Note: the PDK is modified. The flow below ran on ASAP7 with modified .lib files, in which the cells' delays, pin capacitances and power were randomly rescaled. The results are therefore not those of the original ASAP7. The other PDK files (.lef, .gds, wire RC) are unchanged.

`config.mk`:
```
export PLATFORM = asap7
export DESIGN_NAME = control_unit
export DESIGN_NICKNAME = d
export VERILOG_FILES = /design/src/rtl/control_unit.sv
export SDC_FILE = /design/constraint.sdc
export NUM_CORES = 1
export LEC_CHECK = 0
export ABC_AREA = 1
export BC_NLDM_LIB_FILES = /design/modified/asap7sc7p5t_AO_RVT_FF_nldm_211120.lib /design/modified/asap7sc7p5t_INVBUF_RVT_FF_nldm_220122.lib /design/modified/asap7sc7p5t_OA_RVT_FF_nldm_211120.lib /design/modified/asap7sc7p5t_SIMPLE_RVT_FF_nldm_211120.lib /design/modified/asap7sc7p5t_SEQ_RVT_FF_nldm_220123.lib
export BUFFER_PORTS_ARGS = -buffer_cell BUFx4_ASAP7_75t_R
export CAP_MARGIN = 20
export CELL_PAD_IN_SITES_DETAIL_PLACEMENT = 0
export CELL_PAD_IN_SITES_GLOBAL_PLACEMENT = 1
export CORE_MARGIN = 1.5
export CORE_UTILIZATION = 35
export CORNER = BC
export DETAILED_ROUTE_END_ITERATION = 10
export PLACE_DENSITY_LB_ADDON = 0.1
export SYNTH_ARGS = -nofsm -noshare
export SYNTH_HDL_FRONTEND = slang
export SYNTH_SLANG_ARGS = --single-unit
```
`constraint.sdc`:
```
# times in ps, capacitances in fF
create_clock -name clk -period 270 [get_ports clk]
set_input_delay 54 -clock clk [delete_from_list [all_inputs] [get_ports clk]]
set_output_delay 54 -clock clk [all_outputs]
set_load 2 [all_outputs]
```
`src/rtl/control_unit.sv`:
```
// -----------------------------------------------------------------------------
// control_unit
//   Microcode sequencer for the 8-bit computer. Steps through the fetch
//   (T0/T1) and execute (T2..T4) micro-steps of the opcode held in IR[7:4].
//   Each step it drives the control word for the PC, MAR, RAM, IR, A/B,
//   ALU, flags and output register. It is the only source of CE/J/CO.
//
// Parameters
//   NUM_STEPS  micro-steps per instruction (T0..T(NUM_STEPS-1))
//   EARLY_END  1: return to T0 after the last useful step; 0: always run all steps
//
// Ports
//   clk      in   system clock, all state changes on posedge
//   rst      in   synchronous active-high reset
//   step_en  in   advance enable; 0 freezes the step counter
//   opcode   in   4-bit opcode (IR[7:4])
//   flag_c   in   registered carry flag
//   flag_z   in   registered zero flag
//   step     out  current micro-step (debug/LEDs)
//   halted   out  HLT executed; sticky until rst
//   ctrl     out  {HLT,MI,RI,RO,IO,II,AI,AO,EO,SU,BI,OI,CE,CO,J,FI}
// -----------------------------------------------------------------------------
module control_unit #(
    parameter int NUM_STEPS = 5,
    parameter bit EARLY_END = 1'b1
) (
    input  logic        clk,
    input  logic        rst,
    input  logic        step_en,
    input  logic [3:0]  opcode,
    input  logic        flag_c,
    input  logic        flag_z,
    output logic [2:0]  step,
    output logic        halted,
    output logic [15:0] ctrl
);

    localparam int            SW   = (NUM_STEPS > 1) ? $clog2(NUM_STEPS) : 1;
    localparam logic [SW-1:0] LAST = SW'(NUM_STEPS - 1);
    localparam logic [SW-1:0] T2   = SW'(2);

    // Control word bit masks, msb..lsb.
    localparam logic [15:0] C_HLT = 16'h8000;
    localparam logic [15:0] C_MI  = 16'h4000;
    localparam logic [15:0] C_RI  = 16'h2000;
    localparam logic [15:0] C_RO  = 16'h1000;
    localparam logic [15:0] C_IO  = 16'h0800;
    localparam logic [15:0] C_II  = 16'h0400;
    localparam logic [15:0] C_AI  = 16'h0200;
    localparam logic [15:0] C_AO  = 16'h0100;
    localparam logic [15:0] C_EO  = 16'h0080;
    localparam logic [15:0] C_SU  = 16'h0040;
    localparam logic [15:0] C_BI  = 16'h0020;
    localparam logic [15:0] C_OI  = 16'h0010;
    localparam logic [15:0] C_CE  = 16'h0008;
    localparam logic [15:0] C_CO  = 16'h0004;
    localparam logic [15:0] C_J   = 16'h0002;
    localparam logic [15:0] C_FI  = 16'h0001;

    typedef enum logic [3:0] {
        OP_NOP = 4'h0,
        OP_LDA = 4'h1,
        OP_ADD = 4'h2,
        OP_SUB = 4'h3,
        OP_STA = 4'h4,
        OP_LDI = 4'h5,
        OP_JMP = 4'h6,
        OP_JC  = 4'h7,
        OP_JZ  = 4'h8,
        OP_OUT = 4'hE,
        OP_HLT = 4'hF
    } opcode_e;

    // Microcode ROM: control word for step s of opcode op. Opcodes 9..D
    // match no item and behave as NOP.
    function automatic logic [15:0] word_at(input logic [SW-1:0] s,
                                            input logic [3:0]    op,
                                            input logic          c,
                                            input logic          z);
        logic [15:0] w;
        w = '0;
        case (int'(s))
            0: w = C_CO | C_MI;
            1: w = C_RO | C_II | C_CE;
            2: begin
                case (op)
                    OP_LDA, OP_ADD, OP_SUB, OP_STA: w = C_IO | C_MI;
                    OP_LDI: w = C_IO | C_AI;
                    OP_JMP: w = C_IO | C_J;
                    OP_JC:  w = c ? (C_IO | C_J) : '0;
                    OP_JZ:  w = z ? (C_IO | C_J) : '0;
                    OP_OUT: w = C_AO | C_OI;
                    OP_HLT: w = C_HLT;
                    default: w = '0;
                endcase
            end
            3: begin
                case (op)
                    OP_LDA:         w = C_RO | C_AI;
                    OP_ADD, OP_SUB: w = C_RO | C_BI;
                    OP_STA:         w = C_AO | C_RI;
                    default:        w = '0;
                endcase
            end
            4: begin
                case (op)
                    OP_ADD:  w = C_EO | C_AI | C_FI;
                    OP_SUB:  w = C_EO | C_AI | C_SU | C_FI;
                    default: w = '0;
                endcase
            end
            default: w = '0;
        endcase
        return w;
    endfunction

    logic [SW-1:0] step_q, step_d;
    logic          halted_q, halted_d;
    logic [15:0]   next_word;

    always_comb begin
        // NOTE: every signal assigned here gets a default first, so no path
        // leaves it unassigned and no latch is inferred.
        step_d   = step_q;
        halted_d = halted_q;
        // Look-ahead forces the flags true: flags matter only while in T2,
        // so a conditional jump always occupies its T2 slot even when it
        // will not be taken (T2 then shows an all-zero word).
        next_word = word_at(step_q + 1'b1, opcode, 1'b1, 1'b1);

        if (step_en && !halted_q) begin
            if (step_q == T2 && opcode == OP_HLT) begin
                halted_d = 1'b1;
            end
            if (step_q == LAST || (EARLY_END && next_word == '0)) begin
                step_d = '0;
            end else begin
                step_d = step_q + 1'b1;
            end
        end
    end

    always_ff @(posedge clk) begin
        // NOTE: sequential state uses non-blocking assignments so every flop
        // samples the pre-edge values regardless of statement order.
        if (rst) begin
            step_q   <= '0;
            halted_q <= 1'b0;
        end else begin
            step_q   <= step_d;
            halted_q <= halted_d;
        end
    end

    assign ctrl   = halted_q ? C_HLT : word_at(step_q, opcode, flag_c, flag_z);
    assign step   = 3'(step_q);
    assign halted = halted_q;

endmodule

```
`asap7_excerpts/config.mk`:
```
# Excerpt of asap7/config.mk
# The design's config.mk overrides what is set with ?=.
export DONT_USE_CELLS          = *x1p*_ASAP7* *xp*_ASAP7*
export DONT_USE_CELLS          += SDF* ICG*
export IO_PLACER_H             ?= M4
export IO_PLACER_V             ?= M5
export MIN_ROUTING_LAYER       ?= M2
export MIN_CLK_ROUTING_LAYER   ?= M4
export MAX_ROUTING_LAYER       ?= M7
```
`asap7_excerpts/tech.lef`:
```
# Excerpt of asap7/lef/asap7_tech_1x_201209.lef
LAYER M1
  TYPE ROUTING ;
  DIRECTION VERTICAL ;
  PITCH 0.036 ;
  WIDTH 0.018 ;
END M1
LAYER M2
  TYPE ROUTING ;
  DIRECTION HORIZONTAL ;
  WIDTH 0.018 ;
  PITCH 0.045 0.036 ;
END M2
LAYER M3
  TYPE ROUTING ;
  DIRECTION VERTICAL ;
  PITCH 0.036 ;
  WIDTH 0.018 ;
END M3
LAYER M4
  TYPE ROUTING ;
  DIRECTION HORIZONTAL ;
  PITCH 0.048 ;
  WIDTH 0.024 ;
END M4
LAYER M5
  TYPE ROUTING ;
  DIRECTION VERTICAL ;
  PITCH 0.048 ;
  WIDTH 0.024 ;
END M5
LAYER M6
  TYPE ROUTING ;
  DIRECTION HORIZONTAL ;
  PITCH 0.064 ;
  WIDTH 0.032 ;
END M6
LAYER M7
  TYPE ROUTING ;
  DIRECTION VERTICAL ;
  PITCH 0.064 ;
  WIDTH 0.032 ;
  TYPE ROUTING ;
  DIRECTION VERTICAL ;
END M7
# Excerpt of asap7/lef/asap7sc7p5t_28_R_1x_220121a.lef
SITE asap7sc7p5t
  CLASS CORE ;
  SIZE 0.054 BY 0.270 ;
END asap7sc7p5t
```
`asap7_excerpts/setRC.tcl`:
```
# Excerpt of asap7/setRC.tcl
# Resistance in kohm and capacitance in fF, per um of wire. Final timing uses extracted values instead.
set_layer_rc -layer M2 -resistance 4.62311E-02 -capacitance 1.84542E-01
set_layer_rc -layer M3 -resistance 3.63251E-02 -capacitance 1.53955E-01
set_layer_rc -layer M4 -resistance 2.03083E-02 -capacitance 1.89434E-01
set_layer_rc -layer M5 -resistance 1.93005E-02 -capacitance 1.71593E-01
set_layer_rc -layer M6 -resistance 1.18619E-02 -capacitance 1.76146E-01
set_layer_rc -layer M7 -resistance 1.25311E-02 -capacitance 1.47030E-01
set_wire_rc -signal -resistance 3.23151E-02 -capacitance 1.73323E-01
set_wire_rc -clock -resistance 5.13971E-02 -capacitance 1.44549E-01
```
`asap7_excerpts/modified/cells.lib`:
```
/* Modified .lib (not the original ASAP7 values) */
/* An excerpt, not the whole library; the values are the modified ones that the flow read. It holds,
   for a selection of cell families, the type with the most total area after synthesis of the first
   run. Some cells of the worst setup path after layout of the first run are included. Some of that
   path's arcs have their delay table, with only the index points near the path's slews and loads.
   Further tables are examples, with their first few index points only. All files have the units and
   conditions of the first. Other cells, attributes and tables are omitted. */
/* /design/modified/asap7sc7p5t_AO_RVT_FF_nldm_211120.lib (modified) */
library (asap7sc7p5t_AO_RVT_FF_nldm_211120) {
  delay_model : table_lookup;
  capacitive_load_unit (1,ff);
  leakage_power_unit : "1pW";
  time_unit : "1ps";
  voltage_unit : "1V";
  nom_voltage : 0.77;
  lu_table_template (delay_template_7x7_x1) {
    variable_1 : input_net_transition;
    variable_2 : total_output_net_capacitance;
  }
  power_lut_template (power_template_7x7_x1) {
    variable_1 : input_transition_time;
    variable_2 : total_output_net_capacitance;
  }
  cell (AOI21x1_ASAP7_75t_R) {
    area : 0.11664;
    leakage_power () {
      value : 102.607;
    }
    pin (Y) {
      direction : output;
      function : "(!A1 * !B) + (!A2 * !B)";
      max_capacitance : 23.04;
      timing () {
        related_pin : "A1";
        timing_sense : negative_unate;
        timing_type : combinational;
        cell_rise (delay_template_7x7_x1) {
          index_1 ("5, 10");
          index_2 ("0.36, 0.72");
          values ( \
            "5.61005, 6.58411", \
            "6.49385, 7.5767" \
          );
        }
      }
      internal_power () {
        related_pin : "B";
        when : "(!A1 * !A2)";
        rise_power (power_template_7x7_x1) {
          index_1 ("5, 10");
          index_2 ("0.36, 0.72");
          values ( \
            "0.402752, 0.408682", \
            "0.395974, 0.399264" \
          );
        }
      }
    }
    pin (A1) {
      direction : input;
      capacitance : 1.32658;
      rise_capacitance : 1.30891;
      fall_capacitance : 1.32658;
    }
    pin (A2) {
      direction : input;
      capacitance : 1.16605;
      rise_capacitance : 1.16506;
      fall_capacitance : 1.16605;
    }
    pin (B) {
      direction : input;
      capacitance : 1.32853;
      rise_capacitance : 1.32853;
      fall_capacitance : 1.32587;
    }
  }
}
/* /design/modified/asap7sc7p5t_INVBUF_RVT_FF_nldm_220122.lib (modified) */
library (asap7sc7p5t_INVBUF_RVT_FF_nldm_211120) {
  lu_table_template (delay_template_7x7_x1) {
    variable_1 : input_net_transition;
    variable_2 : total_output_net_capacitance;
  }
  cell (BUFx4_ASAP7_75t_R) {
    area : 0.10206;
    pin (Y) {
      direction : output;
      function : "A";
      max_capacitance : 184.32;
      timing () {
        related_pin : "A";
        timing_sense : positive_unate;
        timing_type : combinational;
        cell_fall (delay_template_7x7_x1) {
          index_1 ("5, 10");
          index_2 ("2.88, 5.76");
          values ( \
            "16.4842, 18.7158", \
            "17.794, 20.0665" \
          );
        }
      }
    }
    pin (A) {
      direction : input;
      capacitance : 0.587786;
      rise_capacitance : 0.587786;
      fall_capacitance : 0.587304;
    }
  }
  cell (BUFx6f_ASAP7_75t_R) {
    area : 0.1458;
    leakage_power () {
      value : 328.772;
    }
    pin (Y) {
      direction : output;
      function : "A";
      max_capacitance : 184.32;
    }
    pin (A) {
      direction : input;
      capacitance : 1.34649;
      rise_capacitance : 1.34649;
      fall_capacitance : 1.34292;
    }
  }
  cell (INVx1_ASAP7_75t_R) {
    area : 0.04374;
    leakage_power () {
      value : 61.6446;
    }
    pin (Y) {
      direction : output;
      function : "!A";
      max_capacitance : 46.08;
    }
    pin (A) {
      direction : input;
      capacitance : 0.909342;
      rise_capacitance : 0.909292;
      fall_capacitance : 0.909342;
    }
  }
  cell (INVx4_ASAP7_75t_R) {
    area : 0.08748;
    pin (Y) {
      direction : output;
      function : "!A";
      max_capacitance : 184.32;
      timing () {
        related_pin : "A";
        timing_sense : negative_unate;
        timing_type : combinational;
        cell_fall (delay_template_7x7_x1) {
          index_1 ("20, 40, 80");
          index_2 ("2.88, 5.76");
          values ( \
            "8.27092, 11.5355", \
            "10.3489, 14.759", \
            "12.8037, 18.6237" \
          );
        }
      }
    }
    pin (A) {
      direction : input;
      capacitance : 3.44909;
      rise_capacitance : 3.44909;
      fall_capacitance : 3.44418;
    }
  }
}
/* /design/modified/asap7sc7p5t_OA_RVT_FF_nldm_211120.lib (modified) */
library (asap7sc7p5t_OA_RVT_FF_nldm_211120) {
  lu_table_template (delay_template_7x7_x1) {
    variable_1 : input_net_transition;
    variable_2 : total_output_net_capacitance;
  }
  cell (OAI21x1_ASAP7_75t_R) {
    area : 0.11664;
    leakage_power () {
      value : 119.047;
    }
    pin (Y) {
      direction : output;
      function : "(!A1 * !A2) + (!B)";
      max_capacitance : 46.08;
      timing () {
        related_pin : "A1";
        timing_sense : negative_unate;
        timing_type : combinational;
        cell_rise (delay_template_7x7_x1) {
          index_1 ("5, 10, 20");
          index_2 ("0.72, 1.44, 2.88");
          values ( \
            "11.2837, 14.1193, 19.6056", \
            "13.5117, 16.3028, 21.8059", \
            "17.23, 20.6823, 26.5771" \
          );
        }
      }
    }
    pin (A1) {
      direction : input;
      capacitance : 1.37552;
      rise_capacitance : 1.37552;
      fall_capacitance : 1.35966;
    }
    pin (A2) {
      direction : input;
      capacitance : 1.1976;
      rise_capacitance : 1.19615;
      fall_capacitance : 1.1976;
    }
    pin (B) {
      direction : input;
      capacitance : 1.53057;
      rise_capacitance : 1.52988;
      fall_capacitance : 1.53057;
    }
  }
}
/* /design/modified/asap7sc7p5t_SIMPLE_RVT_FF_nldm_211120.lib (modified) */
library (asap7sc7p5t_SIMPLE_RVT_FF_nldm_250407) {
  lu_table_template (delay_template_7x7) {
    variable_1 : input_net_transition;
    variable_2 : total_output_net_capacitance;
  }
  power_lut_template (power_template_7x7) {
    variable_1 : input_transition_time;
    variable_2 : total_output_net_capacitance;
  }
  cell (AND3x4_ASAP7_75t_R) {
    area : 0.20412;
    cell_leakage_power : 256.052;
    leakage_power () {
      value : 256.052;
    }
    pin (Y) {
      direction : output;
      function : "(A * B * C)";
      max_capacitance : 184.32;
      timing () {
        related_pin : "A";
        timing_sense : positive_unate;
        timing_type : combinational;
        cell_rise (delay_template_7x7) {
          index_1 ("5, 10, 20");
          index_2 ("2.88, 5.76, 11.52");
          values ( \
            "27.2254, 31.4768, 38.5347", \
            "29.1976, 33.4472, 40.4974", \
            "33.1832, 37.4155, 44.46" \
          );
        }
      }
    }
    pin (A) {
      direction : input;
      capacitance : 1.43254;
      rise_capacitance : 1.42986;
      fall_capacitance : 1.43254;
    }
    pin (B) {
      direction : input;
      capacitance : 1.37374;
      rise_capacitance : 1.37374;
      fall_capacitance : 1.33113;
    }
    pin (C) {
      direction : input;
      capacitance : 1.42057;
      rise_capacitance : 1.42057;
      fall_capacitance : 1.3765;
    }
  }
  cell (NAND2x1_ASAP7_75t_R) {
    area : 0.08748;
    cell_leakage_power : 119.757;
    leakage_power () {
      value : 119.757;
    }
    pin (Y) {
      direction : output;
      function : "(!A) + (!B)";
      max_capacitance : 46.08;
      timing () {
        related_pin : "B";
        timing_sense : negative_unate;
        timing_type : combinational;
        cell_rise (delay_template_7x7) {
          index_1 ("5, 10, 20");
          index_2 ("1.44, 2.88, 5.76");
          values ( \
            "10.972, 16.2059, 26.3506", \
            "13.0896, 18.3351, 28.5509", \
            "16.9488, 22.7895, 33.0243" \
          );
        }
      }
    }
    pin (A) {
      direction : input;
      capacitance : 1.35951;
      rise_capacitance : 1.35951;
      fall_capacitance : 1.31709;
    }
    pin (B) {
      direction : input;
      capacitance : 1.36149;
      rise_capacitance : 1.35946;
      fall_capacitance : 1.36149;
    }
  }
  cell (NAND2x2_ASAP7_75t_R) {
    area : 0.1458;
    pin (Y) {
      direction : output;
      function : "(!A) + (!B)";
      max_capacitance : 92.16;
      timing () {
        related_pin : "B";
        timing_sense : negative_unate;
        timing_type : combinational;
        cell_rise (delay_template_7x7) {
          index_1 ("20, 40, 80");
          index_2 ("1.44, 2.88, 5.76");
          values ( \
            "13.4248, 17.1135, 22.9918", \
            "17.7813, 22.576, 30.2918", \
            "24.2966, 30.6218, 40.7526" \
          );
        }
      }
    }
    pin (A) {
      direction : input;
      capacitance : 2.64485;
      rise_capacitance : 2.64485;
      fall_capacitance : 2.5656;
    }
    pin (B) {
      direction : input;
      capacitance : 2.79942;
      rise_capacitance : 2.79462;
      fall_capacitance : 2.79942;
    }
  }
  cell (NOR2x1_ASAP7_75t_R) {
    area : 0.08748;
    cell_leakage_power : 90.3696;
    leakage_power () {
      value : 90.3696;
    }
    pin (Y) {
      direction : output;
      function : "(!A * !B)";
      max_capacitance : 46.08;
      internal_power () {
        related_pin : "B";
        rise_power (power_template_7x7) {
          index_1 ("5, 10");
          index_2 ("0.72, 1.44, 2.88");
          values ( \
            "0.769266, 0.787043, 0.801342", \
            "0.7495, 0.764243, 0.783672" \
          );
        }
      }
    }
    pin (A) {
      direction : input;
      capacitance : 0.947813;
      rise_capacitance : 0.915893;
      fall_capacitance : 0.947813;
    }
    pin (B) {
      direction : input;
      capacitance : 0.960645;
      rise_capacitance : 0.960645;
      fall_capacitance : 0.95894;
    }
  }
  cell (NOR2x2_ASAP7_75t_R) {
    area : 0.1458;
    pin (Y) {
      direction : output;
      function : "(!A * !B)";
      max_capacitance : 92.16;
      timing () {
        related_pin : "B";
        timing_sense : negative_unate;
        timing_type : combinational;
        cell_fall (delay_template_7x7) {
          index_1 ("10, 20, 40, 80");
          index_2 ("1.44, 2.88, 5.76");
          values ( \
            "8.5764, 10.9322, 15.127", \
            "10.6326, 13.7481, 18.7387", \
            "13.3838, 17.4336, 23.9582", \
            "17.0437, 22.3637, 30.9674" \
          );
        }
      }
    }
    pin (A) {
      direction : input;
      capacitance : 1.83423;
      rise_capacitance : 1.77374;
      fall_capacitance : 1.83423;
    }
    pin (B) {
      direction : input;
      capacitance : 1.93712;
      rise_capacitance : 1.93712;
      fall_capacitance : 1.93345;
    }
  }
  cell (OR2x6_ASAP7_75t_R) {
    area : 0.17496;
    pin (Y) {
      direction : output;
      function : "(A) + (B)";
      max_capacitance : 184.32;
      timing () {
        related_pin : "B";
        timing_sense : positive_unate;
        timing_type : combinational;
        cell_fall (delay_template_7x7) {
          index_1 ("10, 20, 40");
          index_2 ("2.88, 5.76, 11.52");
          values ( \
            "16.059, 17.714, 20.4068", \
            "17.9652, 19.6164, 22.3034", \
            "21.1069, 22.8055, 25.5423" \
          );
        }
      }
    }
    pin (A) {
      direction : input;
      capacitance : 1.07957;
      rise_capacitance : 1.07957;
      fall_capacitance : 1.07869;
    }
    pin (B) {
      direction : input;
      capacitance : 1.07496;
      rise_capacitance : 1.05087;
      fall_capacitance : 1.07496;
    }
  }
  cell (OR4x1_ASAP7_75t_R) {
    area : 0.10206;
    cell_leakage_power : 101.752;
    leakage_power () {
      value : 101.752;
    }
    pin (Y) {
      direction : output;
      function : "(A) + (B) + (C) + (D)";
      max_capacitance : 46.08;
    }
    pin (A) {
      direction : input;
      capacitance : 0.637222;
      rise_capacitance : 0.637222;
      fall_capacitance : 0.635719;
    }
    pin (B) {
      direction : input;
      capacitance : 0.595236;
      rise_capacitance : 0.58408;
      fall_capacitance : 0.595236;
    }
    pin (C) {
      direction : input;
      capacitance : 0.593964;
      rise_capacitance : 0.581676;
      fall_capacitance : 0.593964;
    }
    pin (D) {
      direction : input;
      capacitance : 0.61153;
      rise_capacitance : 0.59817;
      fall_capacitance : 0.61153;
    }
  }
}
/* /design/modified/asap7sc7p5t_SEQ_RVT_FF_nldm_220123.lib (modified) */
library (asap7sc7p5t_SEQ_RVT_FF_nldm_220123) {
  lu_table_template (delay_template_7x7) {
    variable_1 : input_net_transition;
    variable_2 : total_output_net_capacitance;
  }
  power_lut_template (passive_power_template_7x1) {
    variable_1 : input_transition_time;
  }
  cell (DFFHQNx1_ASAP7_75t_R) {
    area : 0.2916;
    leakage_power () {
      value : 409.899;
    }
    pin (QN) {
      direction : output;
      function : "IQN";
      max_capacitance : 46.08;
      timing () {
        related_pin : "CLK";
        timing_sense : non_unate;
        timing_type : rising_edge;
        cell_rise (delay_template_7x7) {
          index_1 ("5, 10, 20");
          index_2 ("5.76, 11.52, 23.04");
          values ( \
            "53.7155, 70.3121, 101.935", \
            "55.3377, 71.9479, 103.559", \
            "58.0204, 74.6156, 106.236" \
          );
        }
      }
    }
    pin (CLK) {
      direction : input;
      capacitance : 0.704713;
      rise_capacitance : 0.698556;
      fall_capacitance : 0.704713;
      internal_power () {
        when : "(!D * !QN)";
        fall_power (passive_power_template_7x1) {
          index_1 ("5, 10, 20");
          values ( \
            "1.02921, 1.0209, 1.01351" \
          );
        }
      }
    }
    pin (D) {
      direction : input;
      capacitance : 0.838823;
      rise_capacitance : 0.838823;
      fall_capacitance : 0.835996;
    }
    ff (IQN,IQNN) {
      clocked_on : "CLK";
      next_state : "!D";
    }
  }
}
```
# results with the modified .lib
Word-level counts from Yosys, hierarchy flattened

Memories as Yosys holds them, arrays and structs flattened.
Cells that the tools add are included.

Register bits: 4
Bits in read-only memories: 112
Bits of input ports: 9
Memories kept: 1

Memory list:

| name            | depth | width | read ports | clocked after memory_dff | wr ports | RTL line | source |
|---|---|---|---|---|---|---|---|
| (no name shown) | 16    | 7     | 1          | 0                        | 0        | 86       | `case (op)` |

Add/subtract/negate cells: 1
Eq/ne operators: 18
Multiplexer cells: 9
Reductions and logical operators: 10

Operators by type and width:

| operator                                                        | number |
|---|---|
| 16-bit one-hot mux with 5 select lines                          | 2 |
| 16-bit one-hot mux with 7 select lines                          | 1 |
| 14-bit one-hot mux with 3 select lines                          | 1 |
| 12-bit 2-to-1 mux                                               | 2 |
| 10-bit one-hot mux with 2 select lines                          | 1 |
| 4-bit by 3-bit == test with 1-bit output, second input constant | 4 |
| 16-bit zero test                                                | 1 |
| 16-bit 2-to-1 mux                                               | 1 |
| 3-bit by 2-bit == test with 1-bit output, second input constant | 4 |
| 4-bit == test, second input constant                            | 3 |
| 4-bit by 2-bit == test with 1-bit output, second input constant | 2 |
| 3-bit by 1-bit == test with 1-bit output, second input constant | 2 |
| 3-bit == test, second input constant                            | 2 |
| 3-bit zero test                                                 | 2 |
| 4-bit by 1-bit == test with 1-bit output, second input constant | 1 |
| 4-bit OR reduction                                              | 1 |
| 3-bit by 1-bit adder with 3-bit output, second input constant   | 1 |
| 3-bit 2-to-1 mux                                                | 1 |
| 1-bit logical AND                                               | 2 |
| 2-bit AND reduction                                             | 1 |
| 2-bit OR reduction                                              | 1 |
| 1-bit zero test                                                 | 1 |
| 1-bit logical OR                                                | 1 |

Longest topological paths before layout

Gate-level depths: netlist of the first run.

Depth after elaboration: 7
Gate-level depth with buffers: 7
Depth with buffers taken out: 7

Least setup slack after synthesis of the first run

OpenSTA, ideal clock, no wires.

Kind: register -> output
From: reg step_q[0] (netlist: step[0])
To: out ctrl[8]
Arrival: 169.7 ps
Data required time: 216.0 ps
Path slack: 46.3 ps
Stages on the path, launching flop included: 7
Path buffers: 0
Cell sequence: DFFHQNx1 INVx6 NAND2x2 NOR2x2 NAND2x1 NOR2x2 OR2x6

Word-level cells in the longest chain between the ends: 3
Elaborated cells on any way between the ends: 7
Those cells by class: eq/ne (4); mux (2); reduce/logical (1)

RTL lines:

| what                                        | RTL line | source |
|---|---|---|
| start: declaration                          | 117      | `logic [SW-1:0] step_q, step_d;` |
| start signal: assignment                    | 150      | `step_q <= step_d;` |
| 3-bit == test, or another cell as far along | 82       | `case (int'(s))` |
| 16-bit one-hot mux with 5 select lines *    | 82       |  |
| 16-bit 2-to-1 mux *                         | 155      | `assign ctrl = halted_q ? C_HLT : word_at(step_q, opcode, flag_c, flag_z);` |
| end: declaration                            | 35       | `output logic [15:0] ctrl` |

Mark *: on every way between the ends. The rest lies on a longest branch, timed or not.

Final worst setup path of the first run

From: reg step_q[1] (netlist: step[1])
To: out ctrl[8]

Same word-level chain as after synthesis.

The excerpt's cells in the synthesized netlist of the first run

Cells by type:

| library cell                  | number | area (µm²) |
|---|---|---|
| DFFHQNx1                      | 4      | 1.166 |
| NOR2x1                        | 13     | 1.137 |
| AOI21x1                       | 9      | 1.050 |
| OR4x1                         | 5      | 0.510 |
| NAND2x1                       | 5      | 0.437 |
| NOR2x2                        | 3      | 0.437 |
| AND3x4                        | 2      | 0.408 |
| BUFx6f                        | 2      | 0.292 |
| INVx1                         | 6      | 0.262 |
| OAI21x1                       | 2      | 0.233 |
| OR2x6                         | 1      | 0.175 |
| NAND2x2                       | 1      | 0.146 |
| INVx4                         | 1      | 0.087 |
| types not in the excerpt (14) | 27     | 2.552 |
| all cells                     | 81     | 8.894 |

Worst setup path after layout of the first run, arc by arc

Loads are pin plus wire capacitance. Wire resistance can move a delay away from a plain table lookup.

Kind: register -> output
Launch clock arrival: 22.2 ps

Arc by arc:

| library cell | arc       | edges        | wire delay to the input (ps) | slew at the input (ps) | fanout | load (fF) | cell delay (ps) | arrival at the output (ps) |
|---|---|---|---|---|---|---|---|---|
| DFFHQNx1     | CLK to QN | rise to rise | 0.0                          | 7.4                    | 5      | 8.16      | 60.7            | 82.9 |
| INVx4        | A to Y    | rise to fall | 1.6                          | 60.6                   | 4      | 5.38      | 15.9            | 100.3 |
| NAND2x2      | B to Y    | fall to rise | 0.4                          | 22.0                   | 2      | 3.41      | 18.7            | 119.4 |
| NOR2x2       | B to Y    | rise to fall | 0.1                          | 23.0                   | 3      | 3.52      | 15.4            | 134.9 |
| NAND2x1      | B to Y    | fall to rise | 0.3                          | 18.5                   | 2      | 3.34      | 23.7            | 158.8 |
| NOR2x2       | B to Y    | rise to fall | 0.2                          | 45.7                   | 2      | 1.78      | 14.9            | 173.9 |
| OR2x6        | B to Y    | fall to fall | 0.1                          | 17.0                   | 1      | 0.62      | 16.1            | 190.1 |
| BUFx4        | A to Y    | fall to fall | 0.0                          | 4.9                    | 1      | 2.16      | 15.9            | 206.0 |

Arrival: 206.3 ps
Data required time: 216.0 ps
Path slack: 9.7 ps

# results with the modified .lib
==> results.py, run 1 <==
metrics = {
    "timing": {
        "rsz_0062_raised_after_global_routing": "no",
        "setup_tns_ps": 0,
        "hold_viol": 0,
        "worst_clock_skew_ps": 0.741,
        "timing.final.crit_period_ps": 260,
        "timing.final.setup_violations": 0,
        "highest_clock_rate_mhz": 3840,
        "drv_slew": 0,
        "max-slew-margin-rel_pct": 80.8,
        "fin_crit_sh_pct": 96.4,
        "tightestPinTransition_ps": 61.4,
        "post-route-worst-setup-slack_ps": 9.74,
    },
    "power": {
        "power-per-cell-area_nw_per_um2": 8590,
        "power.net_switching_mw": 0.0403,
        "clockPowerShare_pct": 20.5,
        "switching_share_pct": 36.8,
        "power_frac_comb_pct": 45.4,
        "leakage_nw": 13.1,
        "share_of_total_power_in_sequential_cells_pct": 34.1,
        "p_int_mw": 0.0693,
        "irDropWorstVdd_mv": 3.19,
    },
    "critical_path": {
        "timing.critical_path.fanout_max": 5,
        "cp_slowest_stage_delay_ps": 61,
        "worst_path_most_repeated_cell": "NOR2x2",
        "setup.worst_path.start_class": "register",
        "worstSetupEndpointType": "output pin",
        "crit_slowest_cell": "DFFHQNx1",
        "crit_path_cell_trace": "INVx4, NAND2x2, NOR2x2, NAND2x1, NOR2x2, OR2x6, BUFx4",
        "timing.critical_path.required_ps": 216,
        "arrival_ps": 206,
        "timing.setup.critical_path_class": "register to output pin",
    },
    "route": {
        "antenna_left": 0,
        "drt-initial-drc-count": 8,
        "drc_errors": 0,
        "routed_via_density": 5.36,
        "vias": 783,
        "avgRoutedWirePerCell_um": 1.48,
        "drt_first_pass_iters": 2,
        "routed_wl_um": 216,
    },
    "yosys": {
        "avgSynthCellArea_um2": 0.110,
        "synth_seq_area_share_pct": 13.1,
        "post_synth_inst_count": 81,
        "synth.yosys.warnings": 1,
        "syn-cell-area_um2": 8.89,
        "ys_ff_latch": 4,
        "ys_types": 27,
        "synth_nets": 90,
    },
    "clock_tree": {
        "clk_latency_ps": 22,
        "number_of_gates_resized_after_cts": 0,
        "h-tree-depth": 1,
        "path_clk_slew_ps": 7,
        "clk_root_buffer_cell": "BUFx2",
        "cts_post_setup_buffers_inserted": 0,
        "cts-buffers-inserted": 3,
        "post_cts_hold_buffer_count": 0,
        "cts.sinks": 4,
        "largest_buffer_count_on_any_clock_path": 2,
        "tritoncts": "built",
    },
    "die": {
        "fp-row-count": 18,
        "floorplan.io_pins": 29,
        "fp.dieArea_um2": 64.6,
        "core_region_area_um2": 24.4,
        "die_x_um": 8.04,
        "fp.dieH_um": 8.04,
        "floorplan.initialDensity_pct": 36.4,
    },
    "cells_and_area": {
        "commonest_non_fill_non_tap_cell_in_the_layout": "BUFx4",
        "post_route_cells_drive_above_1_share_pct": 45.5,
        "antenna_fix_cells": 0,
        "area_growth_syn_to_layout_pct": 43.4,
        "nNetsFinal": 121,
        "final_core_util_pct": 52.3,
        "fin_area_um2": 12.8,
        "most-common-layout-cells": "BUFx4 (28), NOR2x1 (13), AO21x1 (10)",
    },
    "status": {
        "outcome": "completed",
    },
    "global_routing": {
        "grt_first_pass_wirelength_um": 377,
        "gr-usage-all-layers_pct": 4.41,
        "maximum_number_of_pins_on_one_net_before_global_route_repair": 8,
        "grt_overflow_total": 0,
        "grt_pass1_vias": 818,
    },
    "job": {
        "timing.max_cap.violations": 0,
    },
    "placement": {
        "placed_cell_area_um2": 12.5,
        "detailed_place_hpwl_um": 198,
        "placement.setup.worst_slack_ps": 30.8,
        "port_buffers": 28,
        "gp_congestion": 0.509,
    },
    "worst_hold_path": {
        "hp-class": "input pin to register",
    },
}
[sequential cells by signal, indices dropped and copies added, names as in the netlist]
name / flops
halted: 1
step: 3
[kinds of logic (layout without fill, tap and decap cells)]
group | after synthesis | in the layout | share of synthesized area [%]
AND/OR/NAND/NOR | 36 | 36 | 43.4
flip-flops | 4 | 4 | 13.1
buffers and inverters | 16 | 45 | 13.9
AO/OA/AOI/OAI | 25 | 25 | 29.5
[stage by stage]
stage	power [mW]	hold WS (ps)	std cells
after floorplan	0.0720	48.3	81
after global placement	0.0882	65.2	143
after detailed placement	0.0882	65.4	143
after CTS	0.110	41.2	146
after global routing	0.113	41.6	146
final	0.110	41.3	146
[path summary, 6_finish.rpt]
check | to | cells past startpoint | startpoint | slack, ps
worst max-delay path | ctrl[8] | 7 | step[1]$_SDFFE_PP0P_ | 10
worst min register to register | step[1]$_SDFFE_PP0P_ | 2 | step[1]$_SDFFE_PP0P_ | 69
worst max register to register | step[1]$_SDFFE_PP0P_ | 6 | step[1]$_SDFFE_PP0P_ | 93
worst min-delay path | step[1]$_SDFFE_PP0P_ | 2 | rst | 41
[critical path: cells and delay by family (launching register included)]
kind                   cells  cell delay, ps
and+or+nand+nor            5              89
DFF                        1              61
buffers and inverters      2              32
[power groups by stage]
stage	Sequential, mW	Clock [mW]	Combinational, mW
after global routing	0.0373	0.0238	0.0523
after CTS	0.0373	0.0226	0.0503
after detailed placement	0.0380	0	0.0502
after global placement	0.0379	0	0.0503
after floorplan	0.0380	0	0.0340
final	0.0373	0.0225	0.0497
[routing by layer]
layer / routed length (um) / global-route usage [%]
M7: 0 / 0
M6: 0 / 0
M5: 12 / 1.89
M4: 18 / 1.92
M3: 105 / 9.15
M2: 80 / 8.47
[synth_stat cells]
cell / n / share of area, %
NOR2x1: 13 / 13
AO21x1: 10 / 9.8
AOI21x1: 9 / 12
INVx1: 6 / 3.0
NAND2x1: 5 / 4.9
OR4x1: 5 / 5.7
DFFHQNx1: 4 / 13
NOR2x2: 3 / 4.9
AND3x1: 2 / 2.0
AND3x4: 2 / 4.6
BUFx2: 2 / 1.6
BUFx6f: 2 / 3.3
INVx6: 2 / 2.6
OA21x2: 2 / 2.3
OAI21x1: 2 / 2.6
AND2x4: 1 / 1.6
AO32x1: 1 / 1.3
BUFx3: 1 / 0.98
INVx2: 1 / 0.66
INVx3: 1 / 0.82
INVx4: 1 / 0.98
NAND2x2: 1 / 1.6
OAI22x1: 1 / 1.6
OR2x2: 1 / 0.98
OR2x6: 1 / 2.0
OR3x1: 1 / 0.98
OR5x1: 1 / 1.3
[cell type report]
class / instances / area [um2]
Fill cell: 151 / 11.6
Sequential cell: 4 / 1.17
Tap cell: 36 / 1.05
Inverter: 11 / 0.714
Multi-Input combinational cell: 61 / 6.49
Timing Repair Buffer: 31 / 3.12
Clock buffer: 3 / 0.219
Power figures use the tool's default switching activity.
==> run 2: changes to the inputs <==
--- a/config.mk
+++ b/config.mk
@@ -9,13 +9,11 @@
 export BC_NLDM_LIB_FILES = /design/modified/asap7sc7p5t_AO_RVT_FF_nldm_211120.lib /design/modified/asap7sc7p5t_INVBUF_RVT_FF_nldm_220122.lib /design/modified/asap7sc7p5t_OA_RVT_FF_nldm_211120.lib /design/modified/asap7sc7p5t_SIMPLE_RVT_FF_nldm_211120.lib /design/modified/asap7sc7p5t_SEQ_RVT_FF_nldm_220123.lib
 export BUFFER_PORTS_ARGS = -buffer_cell BUFx4_ASAP7_75t_R
 export CAP_MARGIN = 20
-export CELL_PAD_IN_SITES_DETAIL_PLACEMENT = 0
-export CELL_PAD_IN_SITES_GLOBAL_PLACEMENT = 1
 export CORE_MARGIN = 1.5
-export CORE_UTILIZATION = 35
+export CORE_UTILIZATION = 48
 export CORNER = BC
 export DETAILED_ROUTE_END_ITERATION = 10
-export PLACE_DENSITY_LB_ADDON = 0.1
+export PLACE_DENSITY = 0.8
 export SYNTH_ARGS = -nofsm -noshare
 export SYNTH_HDL_FRONTEND = slang
 export SYNTH_SLANG_ARGS = --single-unit
# results with the modified .lib
==> results.py, run 2 (synthesized netlist as in run 1, its figures left out) <==
metrics = {
    "cells_and_area": {
        "n_fill_cell": 114,
        "most-common-layout-cells": "BUFx4 (28), NOR2x1 (13), AO21x1 (10)",
        "largest_reg_flops": 3,
        "post_route_cells_drive_above_1_share_pct": 45.9,
        "regArea_um2": 1.18,
        "area_growth_syn_to_layout_pct": 40.7,
        "commonest_non_fill_non_tap_cell_in_the_layout": "BUFx4",
        "nNetsFinal": 120,
        "area_used_by_multi_input_combinational_logic_um2": 6.49,
        "antenna_fix_cells": 0,
    },
    "global_routing": {
        "maximum_number_of_pins_on_one_net_before_global_route_repair": 10,
        "grt_overflow_total": 0,
        "grt_first_pass_wirelength_um": 328,
        "gr-usage-all-layers_pct": 4.93,
        "grt_pass1_vias": 769,
    },
    "status": {
        "outcome": "completed",
    },
    "power": {
        "clockPowerShare_pct": 20.1,
        "power.net_switching_mw": 0.0393,
        "leakage_nw": 13.1,
        "irDropWorstVdd_mv": 2.92,
        "p_int_mw": 0.0689,
        "power-per-cell-area_nw_per_um2": 8650,
        "share_of_total_power_in_sequential_cells_pct": 35.0,
        "switching_share_pct": 36.3,
        "power_frac_comb_pct": 44.9,
        "p_total_mw": 0.108,
    },
    "timing": {
        "highest_clock_rate_mhz": 3870,
        "post-route-worst-setup-slack_ps": 11.4,
        "worst_clock_skew_ps": 0.797,
        "max-slew-margin-rel_pct": 81.5,
        "setup_tns_ps": 0,
        "timing.final.setup_violations": 0,
        "drv_slew": 0,
        "timing.final.crit_period_ps": 259,
        "fin_crit_sh_pct": 95.8,
        "rsz_0062_raised_after_global_routing": "no",
        "hold_viol": 0,
        "tightestPinTransition_ps": 59.3,
    },
    "critical_path": {
        "timing.critical_path.fanout_max": 5,
        "crit_reg_reg_endpoint": "step[1]$_SDFFE_PP0P_",
        "arrival_ps": 205,
        "slack_of_the_worst_reg_to_reg_path_ps": 94,
        "timing.setup.critical_path_class": "register to output pin",
        "worstSetupEndpointType": "output pin",
        "worst_setup_path_endpoint": "ctrl[8]",
        "number_of_cells_traversed_by_the_worst_register_to_register_path": 6,
        "crit_start": "step[1]$_SDFFE_PP0P_",
        "timing.rr.start": "step[1]$_SDFFE_PP0P_",
        "setup.worst_path.start_class": "register",
        "timing.critical_path.required_ps": 216,
    },
    "route": {
        "routed_via_density": 5.71,
        "drc_errors": 0,
        "routed_wl_um": 206,
        "avgRoutedWirePerCell_um": 1.48,
        "drt-initial-drc-count": 7,
        "antenna_left": 0,
        "vias": 794,
        "drt_first_pass_iters": 2,
    },
    "clock_tree": {
        "cts_post_setup_buffers_inserted": 0,
        "clk_latency_ps": 22,
        "h-tree-depth": 1,
        "cts-buffers-inserted": 3,
        "clk_root_buffer_cell": "BUFx2",
        "tritoncts": "built",
        "largest_buffer_count_on_any_clock_path": 2,
        "path_clk_slew_ps": 7,
        "cts.sinks": 4,
    },
    "job": {
        "timing.max_cap.violations": 0,
    },
    "die": {
        "floorplan.io_pins": 29,
        "floorplan.initialDensity_pct": 51.5,
        "die_x_um": 7.30,
        "fp-row-count": 15,
        "fp.dieArea_um2": 53.3,
        "fp.dieH_um": 7.30,
        "core_region_area_um2": 17.3,
    },
    "placement": {
        "gp_congestion": 0.500,
        "detailed_place_hpwl_um": 178,
        "placement.setup.worst_slack_ps": 30.3,
        "port_buffers": 28,
    },
    "worst_hold_path": {
        "hp-class": "input pin to register",
        "hold_start": "rst",
    },
}
[run 2: cell count changes in the layout (fill, tap and decap cells not counted)]
cell,before,now
DFFHQNx2,0,1
BUFx3,3,2
DFFHQNx1,4,3
[run 2: power groups by stage]
| stage | Combinational, mW | Clock [mW] | Sequential (mW) |
|---|---|---|---|
| floorplan | 0.0340 | 0 | 0.0380 |
| global placement | 0.0488 | 0 | 0.0382 |
| detailed placement | 0.0490 | 0 | 0.0383 |
| CTS | 0.0492 | 0.0221 | 0.0377 |
| global route | 0.0507 | 0.0232 | 0.0380 |
| finish | 0.0486 | 0.0218 | 0.0379 |
[run 2: what timing repair did]
action,4_1_cts,5_1_grt
endpoints found under the setup margin,0,2
resized for setup,0,1
hold buffers,0,0
[run 2: critical path, stage by stage (launching register included)]
cell	delay (ps)
DFFHQNx1	61
INVx4	16
NAND2x2	19
NOR2x2	15
NAND2x1	24
NOR2x2	14
OR2x6	16
BUFx4	16
[run 2: worst min path at each step]
stage	end	slack (ps)	cells past startpoint
after global placement	halted$_SDFFE_PP0P_	58	2
after floorplan	halted$_SDFFE_PP0P_	48	2
after CTS	step[1]$_SDFFE_PP0P_	42	2
after detailed placement	halted$_SDFFE_PP0P_	59	2
final	step[1]$_SDFFE_PP0P_	42	2
after global routing	step[1]$_SDFFE_PP0P_	41	2
[run 2: final cells by class]
class | count | area share, %
clock buffer | 3 | 1.75
inverter | 11 | 5.71
timing repair buffer | 30 | 24.2
sequential | 4 | 9.44
tap | 30 | 6.99
multi-input combinational | 61 | 51.9
[run 2: per-stage QoR]
step           instances  utilization [%]  area, um2  hold WS (ps)
2_1_floorplan         81                -       8.89          48.3
3_3_place_gp         136             71.1       12.3          58.3
3_5_place_dp         136             71.1       12.3          59.0
4_1_cts              139             72.3       12.5          41.7
5_1_grt              139             72.4       12.5          41.2
6_report             139             72.4       12.5          41.8
[run 2: routing by layer]
layer | share of wire [%] | track usage [%] | wire [um] | vias to the layer above
M7 | 0 | 0 | 0 | -
M6 | 0 | 0 | 0 | 0
M5 | 4.9 | 1.65 | 10 | 0
M4 | 11 | 3.81 | 23 | 13
M3 | 46 | 8.59 | 94 | 46
M2 | 38 | 10.3 | 78 | 406
M1 | - | - | - | 329
